## config.mk

```make
export PLATFORM = ihp-sg13g2
export DESIGN_NAME = down_counter_timer
export DESIGN_NICKNAME = d
export VERILOG_FILES = /design/src/rtl/down_counter_timer.sv
export SDC_FILE = /design/constraint.sdc
export NUM_CORES = 1
export LEC_CHECK = 0
export BUFFER_PORTS_ARGS = -buffer_cell sg13g2_buf_4
export CORE_AREA = 17 17 80 83
export CTS_CLUSTER_DIAMETER = 80
export DETAILED_ROUTE_END_ITERATION = 6
export DIE_AREA = 0 0 97 100
export PLACE_DENSITY_LB_ADDON = 0.25
export SLEW_MARGIN = 0
export SYNTH_ARGS = -nofsm -noshare
export SYNTH_HDL_FRONTEND = slang
export SYNTH_SLANG_ARGS = --single-unit
```

## constraint.sdc

```tcl
create_clock -name clk -period 1.25 [get_ports clk]
set_input_delay 0 -clock clk [delete_from_list [all_inputs] [get_ports clk]]
set_output_delay 0 -clock clk [all_outputs]
set_load 0.01 [all_outputs]
```

## src/rtl/down_counter_timer.sv

```systemverilog
// Loadable down counter / timer with terminal-count pulse.
// Counts a loaded value toward zero on enabled clocks; one-shot mode stops
// in DONE with a sticky done flag, auto-reload mode restarts from the
// reload register to produce a periodic tick.
module down_counter_timer #(
  parameter int WIDTH = 4
) (
  input  logic             clk,
  input  logic             rst,
  input  logic             load,
  input  logic [WIDTH-1:0] load_val,
  input  logic             start,
  input  logic             stop,
  input  logic             en,
  input  logic             auto_reload,
  output logic [WIDTH-1:0] cnt,
  output logic             busy,
  output logic             tc,
  output logic             done
);

  typedef enum logic [1:0] {
    S_IDLE = 2'd0,
    S_RUN  = 2'd1,
    S_DONE = 2'd2
  } state_t;

  localparam logic [WIDTH-1:0] ONE  = {{(WIDTH-1){1'b0}}, 1'b1};
  localparam logic [WIDTH-1:0] ZERO = '0;

  state_t           state_q, state_d;
  logic [WIDTH-1:0] cnt_q, cnt_d;
  logic [WIDTH-1:0] rld_q, rld_d;
  logic             tc_q, tc_d;
  logic             done_q, done_d;

  // State and datapath registers, cleared asynchronously.
  always_ff @(posedge clk or posedge rst) begin
    if (rst) begin
      state_q <= S_IDLE;
      cnt_q   <= ZERO;
      rld_q   <= ZERO;
      tc_q    <= 1'b0;
      done_q  <= 1'b0;
    end else begin
      state_q <= state_d;
      cnt_q   <= cnt_d;
      rld_q   <= rld_d;
      tc_q    <= tc_d;
      done_q  <= done_d;
    end
  end

  // Next-state logic; event priority is load > stop > start > count.
  always_comb begin
    state_d = state_q;
    cnt_d   = cnt_q;
    rld_d   = rld_q;
    tc_d    = 1'b0;
    done_d  = done_q;

    if (load) begin
      cnt_d   = load_val;
      rld_d   = load_val;
      state_d = S_IDLE;
      done_d  = 1'b0;
    end else if (stop) begin
      // Stop pauses a running count and also masks a coincident start.
      if (state_q == S_RUN) begin
        state_d = S_IDLE;
      end
    end else if (start && (state_q != S_RUN)) begin
      // A zero count cannot be started: nothing to count down.
      if (cnt_q != ZERO) begin
        state_d = S_RUN;
        done_d  = 1'b0;
      end
    end else if ((state_q == S_RUN) && en) begin
      if (cnt_q > ONE) begin
        cnt_d = cnt_q - ONE;
      end else if (cnt_q == ONE) begin
        tc_d = 1'b1;
        if (auto_reload) begin
          // Reload instead of showing 0, so the period is rld enabled cycles.
          cnt_d = rld_q;
        end else begin
          cnt_d   = ZERO;
          done_d  = 1'b1;
          state_d = S_DONE;
        end
      end
    end
  end

  assign cnt  = cnt_q;
  assign busy = (state_q == S_RUN);
  assign tc   = tc_q;
  assign done = done_q;

endmodule

```

; Word-level counts from Yosys, hierarchy flattened
; Index checks and enable logic that the tools add are counted.
[classes]
n_addsub = 1
n_mul = 0
n_div = 0
order_cmp = 1
eq_ne = 12
shifts = 0
muxes = 30
bitwise = 0
n_reduce_logical = 12
[ops]
columns = cell, n
row1 = $mux 4, 7
row2 = $mux 2, 9
row3 = $mux 1, 14
row4 = $reduce_and 6->1, 2
row5 = $reduce_bool 4->1, 3
row6 = $ne 3x2->1 const B, 3
row7 = $reduce_bool 3->1, 3
row8 = $ne 4x3->1 const B, 2
row9 = $eq 4x1->1 const B, 1
row10 = $gt 4x1->1 const B, 1
row11 = $ne 2x2->1 const B, 2
row12 = $ne 4x4->1 const B, 1
row13 = $reduce_and 4->1, 1
row14 = $sub 4x1->4 const B, 1
row15 = $ne 3x3->1 const B, 1
row16 = $eq 2x1->1 const B, 1
row17 = $logic_and 1x1->1, 2
row18 = $ne 2x1->1 const B, 1
row19 = $reduce_bool 2->1, 1
[word_totals]
reg_bits = 12
latch_bits = 0
ramBits = 0
romBits = 0
inputBits = 11
out_inout_bits = 7
elab_cells = 61
n_memories = 0

; Logic depth before layout (Yosys ltp)
; Gate-level depths: netlist of the first run.
[logic_depth]
word_depth = 7
depth_mapped = 4
ltp_nobuf = 4

; Worst setup path before layout of the first run
; No wires, ideal clock.
[synth_path]
kind = flip-flop to flip-flop
start = reg cnt_q[1] (netlist: cnt[1])
end = reg state_q[0]
setup_ns = 0.116
arrival_time_ns = 0.785
required_time_ns = 1.134
path_slack_ns = 0.349
stages_incl_launch_ff = 5
period_less_slack_ns = 0.901
path_cell_list = dfrbpq_1 -> nor4_1 -> a21oi_1 -> nor4_1 -> or3_1
[synth_between]
elab_chain_len = 3
word_cells_on_any_way = 7
[synth_lines]
columns = element, line_no
row1 = from (decl), 32  ; logic [WIDTH-1:0] cnt_q, cnt_d;
row2 = from (signal assigned), 47  ; cnt_q <= cnt_d;
row3 = $gt 4x1->1 (tied with other cells), 79  ; if (cnt_q > ONE) begin
row4 = $ne 4x4->1 (no source line) (tied with other cells), --
row5 = $reduce_and 6->1 (no source line) *, --
row6 = to (signal assigned), 46  ; state_q <= state_d;
row7 = to (decl), 31  ; state_t state_q, state_d;
; Mark *: on every way between the ends. The rest lies on a longest branch, timed or not.
; A chain may end at the register's enable or synchronous reset.

; Worst setup path after layout of the first run
[layout_path]
start = reg cnt_q[1] (netlist: cnt[1])
end = reg cnt_q[3] (netlist: cnt[3])
[layout_between]
elab_chain_len = 6
word_cells_on_any_way = 10
[layout_lines]
columns = element, line_no
row1 = $sub 4x1->4 / $gt 4x1->1 (equally long branches), "80, 79"
row2 = $mux 4, 79
row3 = $mux 4, 78  ; end else if ((state_q == S_RUN) && en) begin
row4 = $mux 4, 72  ; end else if (start && (state_q != S_RUN)) begin
row5 = $mux 4, 67  ; end else if (stop) begin
row6 = $mux 4, 62  ; if (load) begin
; Several ways; a longest one is shown, not always the timed one. The select of a mux whose other input is x is not followed.

==> metrics.md, run 1 <==
| Metric | Value |
|---|---|
| Status | complete, no violations |
| Top Ports | 18 |
| Max-fanout violation count | 0 |
| Vias | roughly 600 |
| Number of buffers created by CTS | 3 |
| Number of warnings issued by yosys | 1 |
| Routed Antenna Nets | 0 |
| Post-layout minimum cycle time | between 1 and 1.5 ns |
| Area occupied by multi-input gates | 553.4 µm² |
| Rows | 16 |
| Slowest cell on the critical path | dfrbpq_1 |
| Layout cell share with drive strength beyond 1 | a little over a fifth |
| N_diodes | 0 |
| Design area | between 1000 and 1500 µm² |
| Placeable Area | about 3800 µm² |
| Register area | 587.9 µm² |
| Synthesized area | 1192 µm² |
| CTS sink cnt | 12 |
| Worst slack, placed | approximately 0.23 ns |
| Comb pwr share | 13.8% |
| CP Capture Type | flop |
| Synth area leaders | dfrbpq_1 (49%), nor4_1 (6.4%), mux2_1 (4.6%), o21ai_1 (4.6%), nand2_1 (4.3%) |
| Cell accounting for the most synthesized area | dfrbpq_1 |
| Synthesized net count | 87 |
| Metal2 wire length | roughly 1300 µm |
| Area Overhead vs Synth | 25.42% |
| # nets final | roughly 110 |
| Drc violations | 0 |
| Global-route wire length before repair | ~3800 µm |
| Least-Margin Pin Slew | about 0.30 ns |
| CTS max path bufs | 2 |
| Slew Limit Fails | 0 |
| Count of buffers from port buffering | 17 |
| Initial antenna violation count | 0 |
| Hold Path Class | in -> reg |
| Final Setup Violations | 0 |
| Vias in the first global route | 609 |
| Final hold vios | 0 |
| Crit path largest cell delay | 0.24 ns |
| Power Dens Cells | ~530 nW/µm² |
| R2R depth | 5 |
| Post-synth top area share | approximately 49% |
| Post-route setup slack | about 0.20 ns |
| Setup TNS | 0 ns |
| Grt total ovfl | 0 |
| Fillers | between 200 and 250 |
| Clock slew at reported path FFs | about 0.070 ns |
| Top Family by Delay on Critical Path | simple AND/OR/NAND/NOR gates |
| Overall routing resource usage | under 10% |
| Max Clock Freq | about 950 MHz |
| Placed inst area | roughly 1500 µm² |
| Layout Utilization | about two fifths |
| Routed WL per cell | approximately 24 µm |
| Internal | 0.6451 mW |
| # Taps | 0 |
| Unrepaired setup endpoints after global routing | no |
| Mapped Avg Cell Area | approximately 16 µm² |
| Worst skew pair latency | between 0.15 and 0.2 ns |
| Initial DRC count | between 80 and 90 |
| Pre-Repair DR Iteration Count | 4 |
| H-Tree Depth | 1 |
| Max-cap violations | 0 |
| CP Launch Type | flop |
| Reg power frac | between 70% and 80% |
| Worst Setup Path Type | reg -> reg |
| CP bufs+invs | 1 |
| Vias per Instance | 5.980 |
| Clock network power share | between 15 and 20% |
| Crit path max fanout | 6 |
| Final RePlAce weighted congestion | ~0.45 |
| Post-DP HPWL | 1880 µm |
| Hold buffers post-CTS | 0 |
| Count of cell types in the netlist | 22 |
| Largest net degree at the start of global routing | 9 |
| Post-CTS sizing | 0 |
| Clk_skew | ~0.0046 ns |
| Worst path required time | 1.30 ns |
| Sw frac | between 10% and 20% |
| Metal3 routed WL | approximately 1000 µm |
| WHS Path Cells | 2 |
| Total Wirelength | about 2400 µm |
| Die area | about 9700 µm² |
| Register bit total from synthesis | 12 |
| Post-Syn Instances | 76 |
| DIE WIDTH | 97 µm |
| Tcrit/Tclk final | 84.28% |
| Psw | around 0.14 mW |
| R2R Setup Slk | around 0.20 ns |
| Slew headroom | approximately 88% |
| Postcts setup bufs | 0 |
| Die H | 100 µm |
| Register area share after synthesis | roughly 49% |
| Root buffer cell | buf_2 |
| Critical path, cell by cell | buf_1 > nor3_1 > nand4_1 > or3_2 > nand3_1 |
| Stages on worst setup path | 5 |
| Worst Path Arrival | 1.10 ns |
| P_leak | roughly 150 nW |
| CTS tree | done |
| Routed Metal4 length | around 22 µm |
| Worst vdd ir | 3.514 mV |
| Initial Utilization | a little under a third |
## cells in the mapped netlist
library cell	count
nand2_1	7
or3_1	3
nor2b_1	4
a21oi_1	1
nand2b_1	1
nor3_1	5
nand3_1	3
mux2_1	3
buf_1	1
or2_2	1
nor2_1	5
or3_2	1
a21o_1	1
nand4_1	1
inv_1	8
nor4_1	7
or2_1	2
dfrbpq_1	12
nand3b_1	1
a22oi_1	2
o21ai_1	6
a221oi_1	1
## logic make-up after synthesis
family | count (synthesis) | share of synthesized area, %
muxes | 3 | 4.566
AOI/OAI and AO/OA | 11 | 9.431
and+or+nand+nor | 41 | 32.42
buffers and inverters | 9 | 4.262
DFF | 12 | 49.32
## cells in the final DEF, fill, tap and decap left out, types with 4 or more instances in the layout
cell / instances
nor2_1: 5
o21ai_1: 6
buf_1: 5
nor4_1: 7
dfrbpq_1: 12
buf_4: 17
nor2b_1: 4
inv_1: 8
nor3_1: 5
nand2_1: 7
## worst register-to-register path: cells and delay by family (launching register included)
family,cells,stage delay [ns]
simple gates,4,0.59
flops,1,0.24
buf+inv,1,0.12
## registers in the layout, indices dropped and copies added, names as in the netlist
signal	flops
done	1
tc	1
rld_q	4
state_q	2
cnt	4
## layout make-up
class                   instances  area share, %
clock buffers                   3          1.820
repair buffers                 22          18.93
inverters                       8          2.913
multi-input cells              55          37.01
flip-flops and latches         12          39.32
## routing by layer
metal	vias to the layer above	share of wire [%]	track usage [%]
Metal1	327	-	-
Metal2	265	56	10.02
Metal3	6	43	5.469
Metal4	0	0.93	0
Metal5	-	0	0
## power groups by stage
stage | logic, mW | clock network [mW] | registers (mW)
2_1_floorplan | 0.0501 | 0 | 0.565
3_3_place_gp | 0.109 | 0 | 0.564
6_report | 0.109 | 0.121 | 0.556
4_1_cts | 0.109 | 0.128 | 0.556
5_1_grt | 0.119 | 0.143 | 0.557
3_5_place_dp | 0.108 | 0 | 0.565
## per-stage QoR
stage	total power [mW]	cells	hold WS, ns
after floorplan	0.6153	76	0.1078
after global placement	0.6731	97	0.1796
after detailed placement	0.6734	97	0.1864
after CTS	0.7928	100	0.007361
after global routing	0.8188	100	0.003873
final	0.7859	100	0.01263
## worst paths after layout
path,endpoint,start
worst max-delay path,cnt[3],cnt[1]
worst min-delay path,rld_q[1],load
worst max register to register,cnt[3],cnt[1]
worst min register to register,rld_q[3],rld_q[3]
max in group asynchronous,cnt[3],rst
min in group asynchronous,state_q[1],rst
Note: power is estimated with default switching activity, not from simulation.
==> run 2, diff against run 1 <==
--- a/config.mk
+++ b/config.mk
@@ -5,6 +5,7 @@
 export SDC_FILE = /design/constraint.sdc
 export NUM_CORES = 1
 export LEC_CHECK = 0
+export ABC_AREA = 1
 export BUFFER_PORTS_ARGS = -buffer_cell sg13g2_buf_4
 export CORE_AREA = 17 17 80 83
 export CTS_CLUSTER_DIAMETER = 80
==> constraint.sdc (replaced) <==
create_clock -name clk -period 0.95 [get_ports clk]
set_input_delay 0 -clock clk [delete_from_list [all_inputs] [get_ports clk]]
set_output_delay 0 -clock clk [all_outputs]
set_load 0.01 [all_outputs]
==> run 2 against run 1 <==
Area after synthesis up 12%; clock-buffer cell count unchanged; sequential share of layout area decreased by 5.6 points; routed wire length rose by 14%; non-clock buffer count is 11 higher; die area unchanged; worst hold slack improved by 0.024 ns; setup slack got worse by 0.13 ns; highest routed layer is now Metal5.
==> metrics.md, run 2 <==
| Metric | Value |
|---|---|
| CTS max path bufs | 2 (unchanged) |
| Synth area leaders | dfrbpq_1 (44%), nand2_1 (13%), nand3_1 (6.8%), inv_1 (5.7%), nand2_2 (4.9%) |
| Top Ports | 18 (unchanged) |
| CP Capture Type | flop |
| DIE WIDTH | 97 µm (unchanged) |
| Global-route wire length before repair | 4370 µm (+15%) |
| Clock slew at reported path FFs | 0.07 ns (about the same) |
| Hold Path Origin | load_val[2] |
| Slew Limit Fails | 0 (unchanged) |
| R2R Setup Slk | 0.07 ns (-0.13 ns) |
| Grt total ovfl | 0 (unchanged) |
| Vias | 744 (+24%) |
| Worst Hold End | rld_q[2] |
| Total Wirelength | 2707 µm (+14%) |
| Final RePlAce weighted congestion | 0.4628 (+1.8%) |
| Status | complete, no violations |
| Overall routing resource usage | 4.301% (+0.60 points) |
| Tcrit/Tclk final | just over 90% |
| Pre-Repair DR Iteration Count | 4 (unchanged) |
| Initial Utilization | 35.34% (+3.7 points) |
| Die area | 9700 µm² (unchanged) |
| Largest net degree at the start of global routing | 9 (unchanged) |
| Crit path max fanout | 2 (-4) |
| Slew headroom | 94.20% (+6.2 points) |
| Power Dens Cells | 685.5 nW/µm² (+30%) |
| Post-route setup slack | 0.07021 ns (-0.1263 ns) |
| Hold Path Class | in -> reg |
| H-Tree Depth | 1 (unchanged) |
| Root buffer cell | buf_2 |
| Fillers | 237 (+3.5%) |
| Routed WL per cell | 19.90 µm (-16%) |
| Max-cap violations | 0 (unchanged) |
| Worst Setup Path Type | in -> reg |
| Post-synth top area share | 44.08% (-5.2 points) |
| Clk_skew | 0.007198 ns (+0.002622 ns) |
| R2R depth | 7 (+2) |
| Initial antenna violation count | 0 (unchanged) |
| Count of buffers from port buffering | 17 (unchanged) |
| Most numerous cell in the Yosys netlist | nand2_1 |
| Commonest non-fill, non-tap cells in the layout | nand2_1 (21), buf_4 (18), inv_1 (13) |
| Max Clock Freq | around 1100 MHz |
| Post-Syn Instances | 101 (+33%) |
| Register area share after synthesis | 44.08% (-5.2 points) |
| # Taps | 0 (unchanged) |
| Worst path required time | 1.00 ns (-0.30 ns) |
| Final hold vios | 0 (unchanged) |
| Area Overhead vs Synth | 32.93% |
| Synth Flop Type | dfrbpq_1 |
| Non-Filler Instances | 136 (+36%) |
| Placed cells | 126 (+30%) |
| CP Launch Type | input port |
| Cell accounting for the most synthesized area | dfrbpq_1 |
| WHS Path Cells | 3 (+1) |
| Worst skew pair latency | 0.17 ns (about the same) |
| Number of warnings issued by yosys | 1 (unchanged) |
| Worst slack, placed | 0.05818 ns (-0.1740 ns) |
| CTS tree | done |
| Rows | 16 (unchanged) |
| Synthesized area | 1334 µm² (+12%) |
| Drc violations | 0 (unchanged) |
| Number of buffers created by CTS | 3 (unchanged) |
| P_leak | 134.2 nW (-11%) |
| Placeable Area | 3774 µm² (unchanged) |
| Unrepaired setup endpoints after global routing | yes |
| Routed Antenna Nets | 0 (unchanged) |
| Initial DRC count | 62 (-28%) |
| Die H | 100 µm (unchanged) |
| Layout Utilization | 46.97% (+7.4 points) |
| Layout cell share with drive strength beyond 1 | 35.29% (+13 points) |
| Reg-to-Reg End | done |
| Least-Margin Pin Slew | 0.1454 ns (-0.1556 ns) |
| Max-fanout violation count | 0 (unchanged) |
| N_diodes | 0 (unchanged) |
| Count of cell types in the netlist | 19 (-14%) |
| Vias in the first global route | 742 (+22%) |
| Final Setup Violations | 0 (unchanged) |
| Vias per Instance | 5.471 (-8.5%) |
| CTS sink cnt | 12 (unchanged) |
| Post-layout minimum cycle time | 0.8798 ns |
| Origin of the critical flop-to-flop path | cnt[0] |
| Worst vdd ir | 2.660 mV (-24%) |
| Worst Path Arrival | 0.93 ns (-0.17 ns) |
| Synthesized net count | 112 (+29%) |
| Commonest cells post-synth | nand2_1 (23), inv_1 (14), dfrbpq_1 (12) |
| Most common cell after layout, fill and taps aside | nand2_1 |
| Register bit total from synthesis | 12 (unchanged) |
| Post-DP HPWL | 2091 µm (+11%) |
| # nets final | 149 (+32%) |
| Mapped Avg Cell Area | 13.20 µm² (-16%) |
run 2: cell count changes after synthesis, moves of 4 or more:
cell	change
nand2_1	+16
nand3_1	+7
inv_1	+6
nand2_2	+6
nor4_1	-6
a21oi_1	+5
nor3_1	-5
nor2_1	+4
run 2: cell families after synthesis:
kind of cell / Yosys count / synth area share [%]
AO/OA/AOI/OAI: 14 / 9.796
XOR/XNOR: 1 / 1.088
buffers and inverters: 18 / 9.388
flip-flops: 12 / 44.08
AND/OR/NAND/NOR: 56 / 35.65
run 2: stage by stage:
step,area (µm²),hold WS (ns),setup TNS [ns],total power [mW]
floorplan,1334,0.09588,0,0.9055
global placement,1626,0.1748,0,1.016
detailed placement,1626,0.1725,0,1.020
CTS,1702,0.02734,0,1.197
global route,1773,0.02293,-0.07957,1.285
finish,1773,0.03625,0,1.215
run 2: routing by layer:
layer   vias up  global-route usage, %  part of all wire [%]  routed length, µm
Metal1      397                      -                     -                  -
Metal2      323                  11.19                    53               1433
Metal3       22                  6.684                    43               1163
Metal4        2                      0                   4.0                107
Metal5        -                      0                  0.15                  4
run 2: cell type report:
class / instances / area [µm²] / area share (%)
multi-input combinational: 71 / 642.3 / 36.23
clock buffer: 3 / 27.22 / 1.535
timing repair buffer: 33 / 402.8 / 22.72
sequential: 12 / 596.9 / 33.67
inverter: 17 / 103.4 / 5.834
run 2: worst max-delay path: stages:
cell and delay (ns):
dlygate4sd3_1 0.35, buf_4 0.09, nor2b_2 0.11, nand3_1 0.12, buf_2 0.11, o21ai_1 0.09, o21ai_1 0.07
run 2: report_power, final:
group	internal [mW]	switching, mW
logic	0.141	0.154
registers	0.731	0.0176
clock network	0.0635	0.107
run 2: timing repair:
item                                   4_1_cts  5_1_grt
setup endpoints to repair                    0        7
endpoints found under the hold margin        3        0
hold buffers                                 3        0
setup buffers                                0        4
gates resized for setup                      0       15
run 2: worst max-delay path by stage:
stage                    start    endpoint  slack (ns)  cells after the start
CTS                 state_q[1]  state_q[1]        0.03                      9
detailed placement  state_q[0]  state_q[1]        0.06                      8
global route            cnt[0]  state_q[1]       -0.02                      7
global placement    state_q[1]      cnt[3]        0.09                      7
finish                      en      cnt[3]        0.07                      7
floorplan               cnt[1]      cnt[0]        0.13                      7
==> run 3, diff against run 2 <==
--- a/config.mk
+++ b/config.mk
@@ -12,6 +12,8 @@
 export DETAILED_ROUTE_END_ITERATION = 6
 export DIE_AREA = 0 0 97 100
 export PLACE_DENSITY_LB_ADDON = 0.25
+export RECOVER_POWER = 25
+export SETUP_SLACK_MARGIN = 0.02
 export SLEW_MARGIN = 0
 export SYNTH_ARGS = -nofsm -noshare
 export SYNTH_HDL_FRONTEND = slang
==> constraint.sdc (replaced) <==
create_clock -name clk -period 0.95 [get_ports clk]
set_input_delay 0.1425 -clock clk [delete_from_list [all_inputs] [get_ports clk]]
set_output_delay 0.1425 -clock clk [all_outputs]
set_load 0.01 [all_outputs]
==> run 3 against run 2 <==
Clock power barely moved; power rose by 1.1%; critical path depth rose by 1; largest power group unchanged; sequential power barely moved; clock-buffer cell count did not move; worst hold slack improved by 0.089 ns; design area fell by 0.72%.
==> metrics.md, run 3 (same netlist as run 2, synthesis figures left out) <==
| Metric | Value |
|---|---|
| Global-route wire length before repair | 4521 µm (+3.5%) |
| Post-DP HPWL | 2120 µm (+1.4%) |
| Routed WL per cell | 19.88 µm (-0.12%) |
| Initial DRC count | 20 (-68%) |
| Power Dens Cells | 698.0 nW/µm² (+1.8%) |
| Clk_skew | 0.002206 ns (-0.004991 ns) |
| Final hold vios | 0 (unchanged) |
| Crit path largest cell delay | 0.21 ns (-0.14 ns) |
| Commonest non-fill, non-tap cells in the layout | nand2_1 (19), buf_4 (16), inv_1 (13) |
| CTS max path bufs | 2 (unchanged) |
| CTS sink cnt | 12 (unchanged) |
| Vias per Instance | 5.370 (-1.8%) |
| Status | complete, no violations |
| Placeable Area | 3774 µm² (unchanged) |
| Slew Limit Fails | 0 (unchanged) |
| Final hold slack | 0.1256 ns (+0.08931 ns) |
| Die H | 100 µm (unchanged) |
| Max Clock Freq | 1087 MHz (-4.4%) |
| Worst vdd ir | 5.051 mV (+90%) |
| Post-layout minimum cycle time | 0.9200 ns (+0.04026 ns) |
| Slew headroom | 90.39% (-3.8 points) |
| Number of buffers created by CTS | 3 (unchanged) |
| Max-fanout violation count | 0 (unchanged) |
| P_leak | 132.5 nW (-1.3%) |
| Total Wirelength | 2684 µm (-0.85%) |
| Max-cap violations | 0 (unchanged) |
| Slowest cell on the critical path | dfrbpq_2 |
| H-Tree Depth | 1 (unchanged) |
| Worst skew pair latency | 0.17 ns (about the same) |
| Initial antenna violation count | 0 (unchanged) |
| Worst path required time | 1.01 ns (about the same) |
| Setup TNS | 0 ns (unchanged) |
| Top Ports | 18 (unchanged) |
| Largest net degree at the start of global routing | 9 (unchanged) |
| CP Capture Type | flop |
| Vias in the first global route | 768 (+3.5%) |
| Rows | 16 (unchanged) |
| Routed Metal4 length | 44 µm (-59%) |
| Pre-Repair DR Iteration Count | 2 (-2) |
| N_diodes | 0 (unchanged) |
| Worst Path Arrival | 0.98 ns (+0.05 ns) |
| Metal2 wire length | 1412 µm (-1.5%) |
| CTS tree | done |
| Root buffer cell | buf_2 |
| Routed Antenna Nets | 0 (unchanged) |
| Metal3 routed WL | 1227 µm (+5.5%) |
| Clock slew at reported path FFs | 0.07 ns (about the same) |
| Tcrit/Tclk final | 96.85% (+4.2 points) |
| Final Power | 1.228 mW (+1.1%) |
| DIE WIDTH | 97 µm (unchanged) |
| Most used cell, CP | nand2_2 |
| Worst Setup Path Type | reg -> reg |
| Layout cell share with drive strength beyond 1 | 35.56% (+0.26 points) |
| Initial Utilization | 35.34% (unchanged) |
| Least-Margin Pin Slew | 0.2410 ns (+0.09566 ns) |
| Hold Path Class | in -> reg |
| Overall routing resource usage | 4.279% (-0.022 points) |
| Crit path max fanout | 4 (+2) |
| Final RePlAce weighted congestion | 0.4592 (-0.78%) |
| Critical path, cell by cell | nor2_2 > buf_2 > nand2_2 > nand3_1 > nand2_2 > nand2_2 > nor2_2 > nor2_1 |
| Area Overhead vs Synth | 31.97% |
| Drc violations | 0 (unchanged) |
| Most common cell after layout, fill and taps aside | nand2_1 |
| Final Setup Violations | 0 (unchanged) |
| Count of buffers from port buffering | 17 (unchanged) |
| # nets final | 148 (-0.67%) |
| # Taps | 0 (unchanged) |
| CP Launch Type | flop |
| Die area | 9700 µm² (unchanged) |
| Unrepaired setup endpoints after global routing | yes |
| Hold buffers post-CTS | 0 (-3) |
| Vias | 725 (-2.6%) |
| Grt total ovfl | 0 (unchanged) |
[run 3: cell types whose count changed in the layout (fill, tap and decap cells not counted)]
| cell | delta |
|---|---|
| nand2_2 | +2 |
| buf_8 | +1 |
| dlygate4sd3_1 | -3 |
| a21oi_2 | +1 |
| dlygate4sd2_1 | +1 |
| buf_2 | -1 |
| a21oi_1 | -1 |
| inv_4 | +1 |
| nand2_1 | -2 |
| dfrbpq_2 | -1 |
| dfrbpq_1 | +1 |
| buf_4 | -2 |
| inv_2 | -1 |
| buf_1 | +3 |
[run 3: area by class of cell]
type / count / area, µm²
Multi-Input combinational cell: 71 / 655.0
Sequential cell: 12 / 595.1
Timing Repair Buffer: 32 / 375.6
Fill cell: 245 / 2014
Clock buffer: 3 / 27.22
Inverter: 17 / 107.1
[run 3: per-stage QoR]
step,util [%],std cells,setup WS (ns),cell area [µm²]
2_1_floorplan,-,101,0.1294,1334
3_3_place_gp,43.22,126,0.06331,1631
3_5_place_dp,43.22,126,0.05957,1631
4_1_cts,43.94,129,0.03205,1658
5_1_grt,46.63,135,-0.04791,1760
6_report,46.63,135,0.02995,1760
[run 3: worst max-delay path, delay by kind of cell, from the launching register on]
kind / cells / cell delay (ns)
and+or+nand+nor: 7 / 0.50
DFF: 1 / 0.21
buffers and inverters: 1 / 0.10
[run 3: per-layer routing]
layer,vias up,share of wire (%),track usage [%]
Metal1,394,-,-
Metal2,322,53,10.87
Metal3,9,46,6.836
Metal4,0,1.6,0
Metal5,-,0,0
[run 3: final timing paths]
kind	from	to	slack, ns	cells past startpoint
max reg2reg	cnt[3]	cnt[1]	0.03	8
max	cnt[3]	cnt[1]	0.03	8
min in group asynchronous	rst	state_q[0]	0.41	2
min	en	tc	0.13	3
min reg2reg	rld_q[2]	rld_q[2]	0.31	2
max in group asynchronous	rst	rld_q[2]	0.23	3
[run 3: repair_timing]
item | 4_1_cts | 5_1_grt
setup buffers | 0 | 6
resized for setup | 0 | 18
setup endpoints to repair | 0 | 8
endpoints found under the hold margin | 0 | 0
[run 3: where the power goes]
part           switching [mW]  internal (mW)
clock network           0.110         0.0636
registers              0.0180          0.729
logic                   0.159          0.149
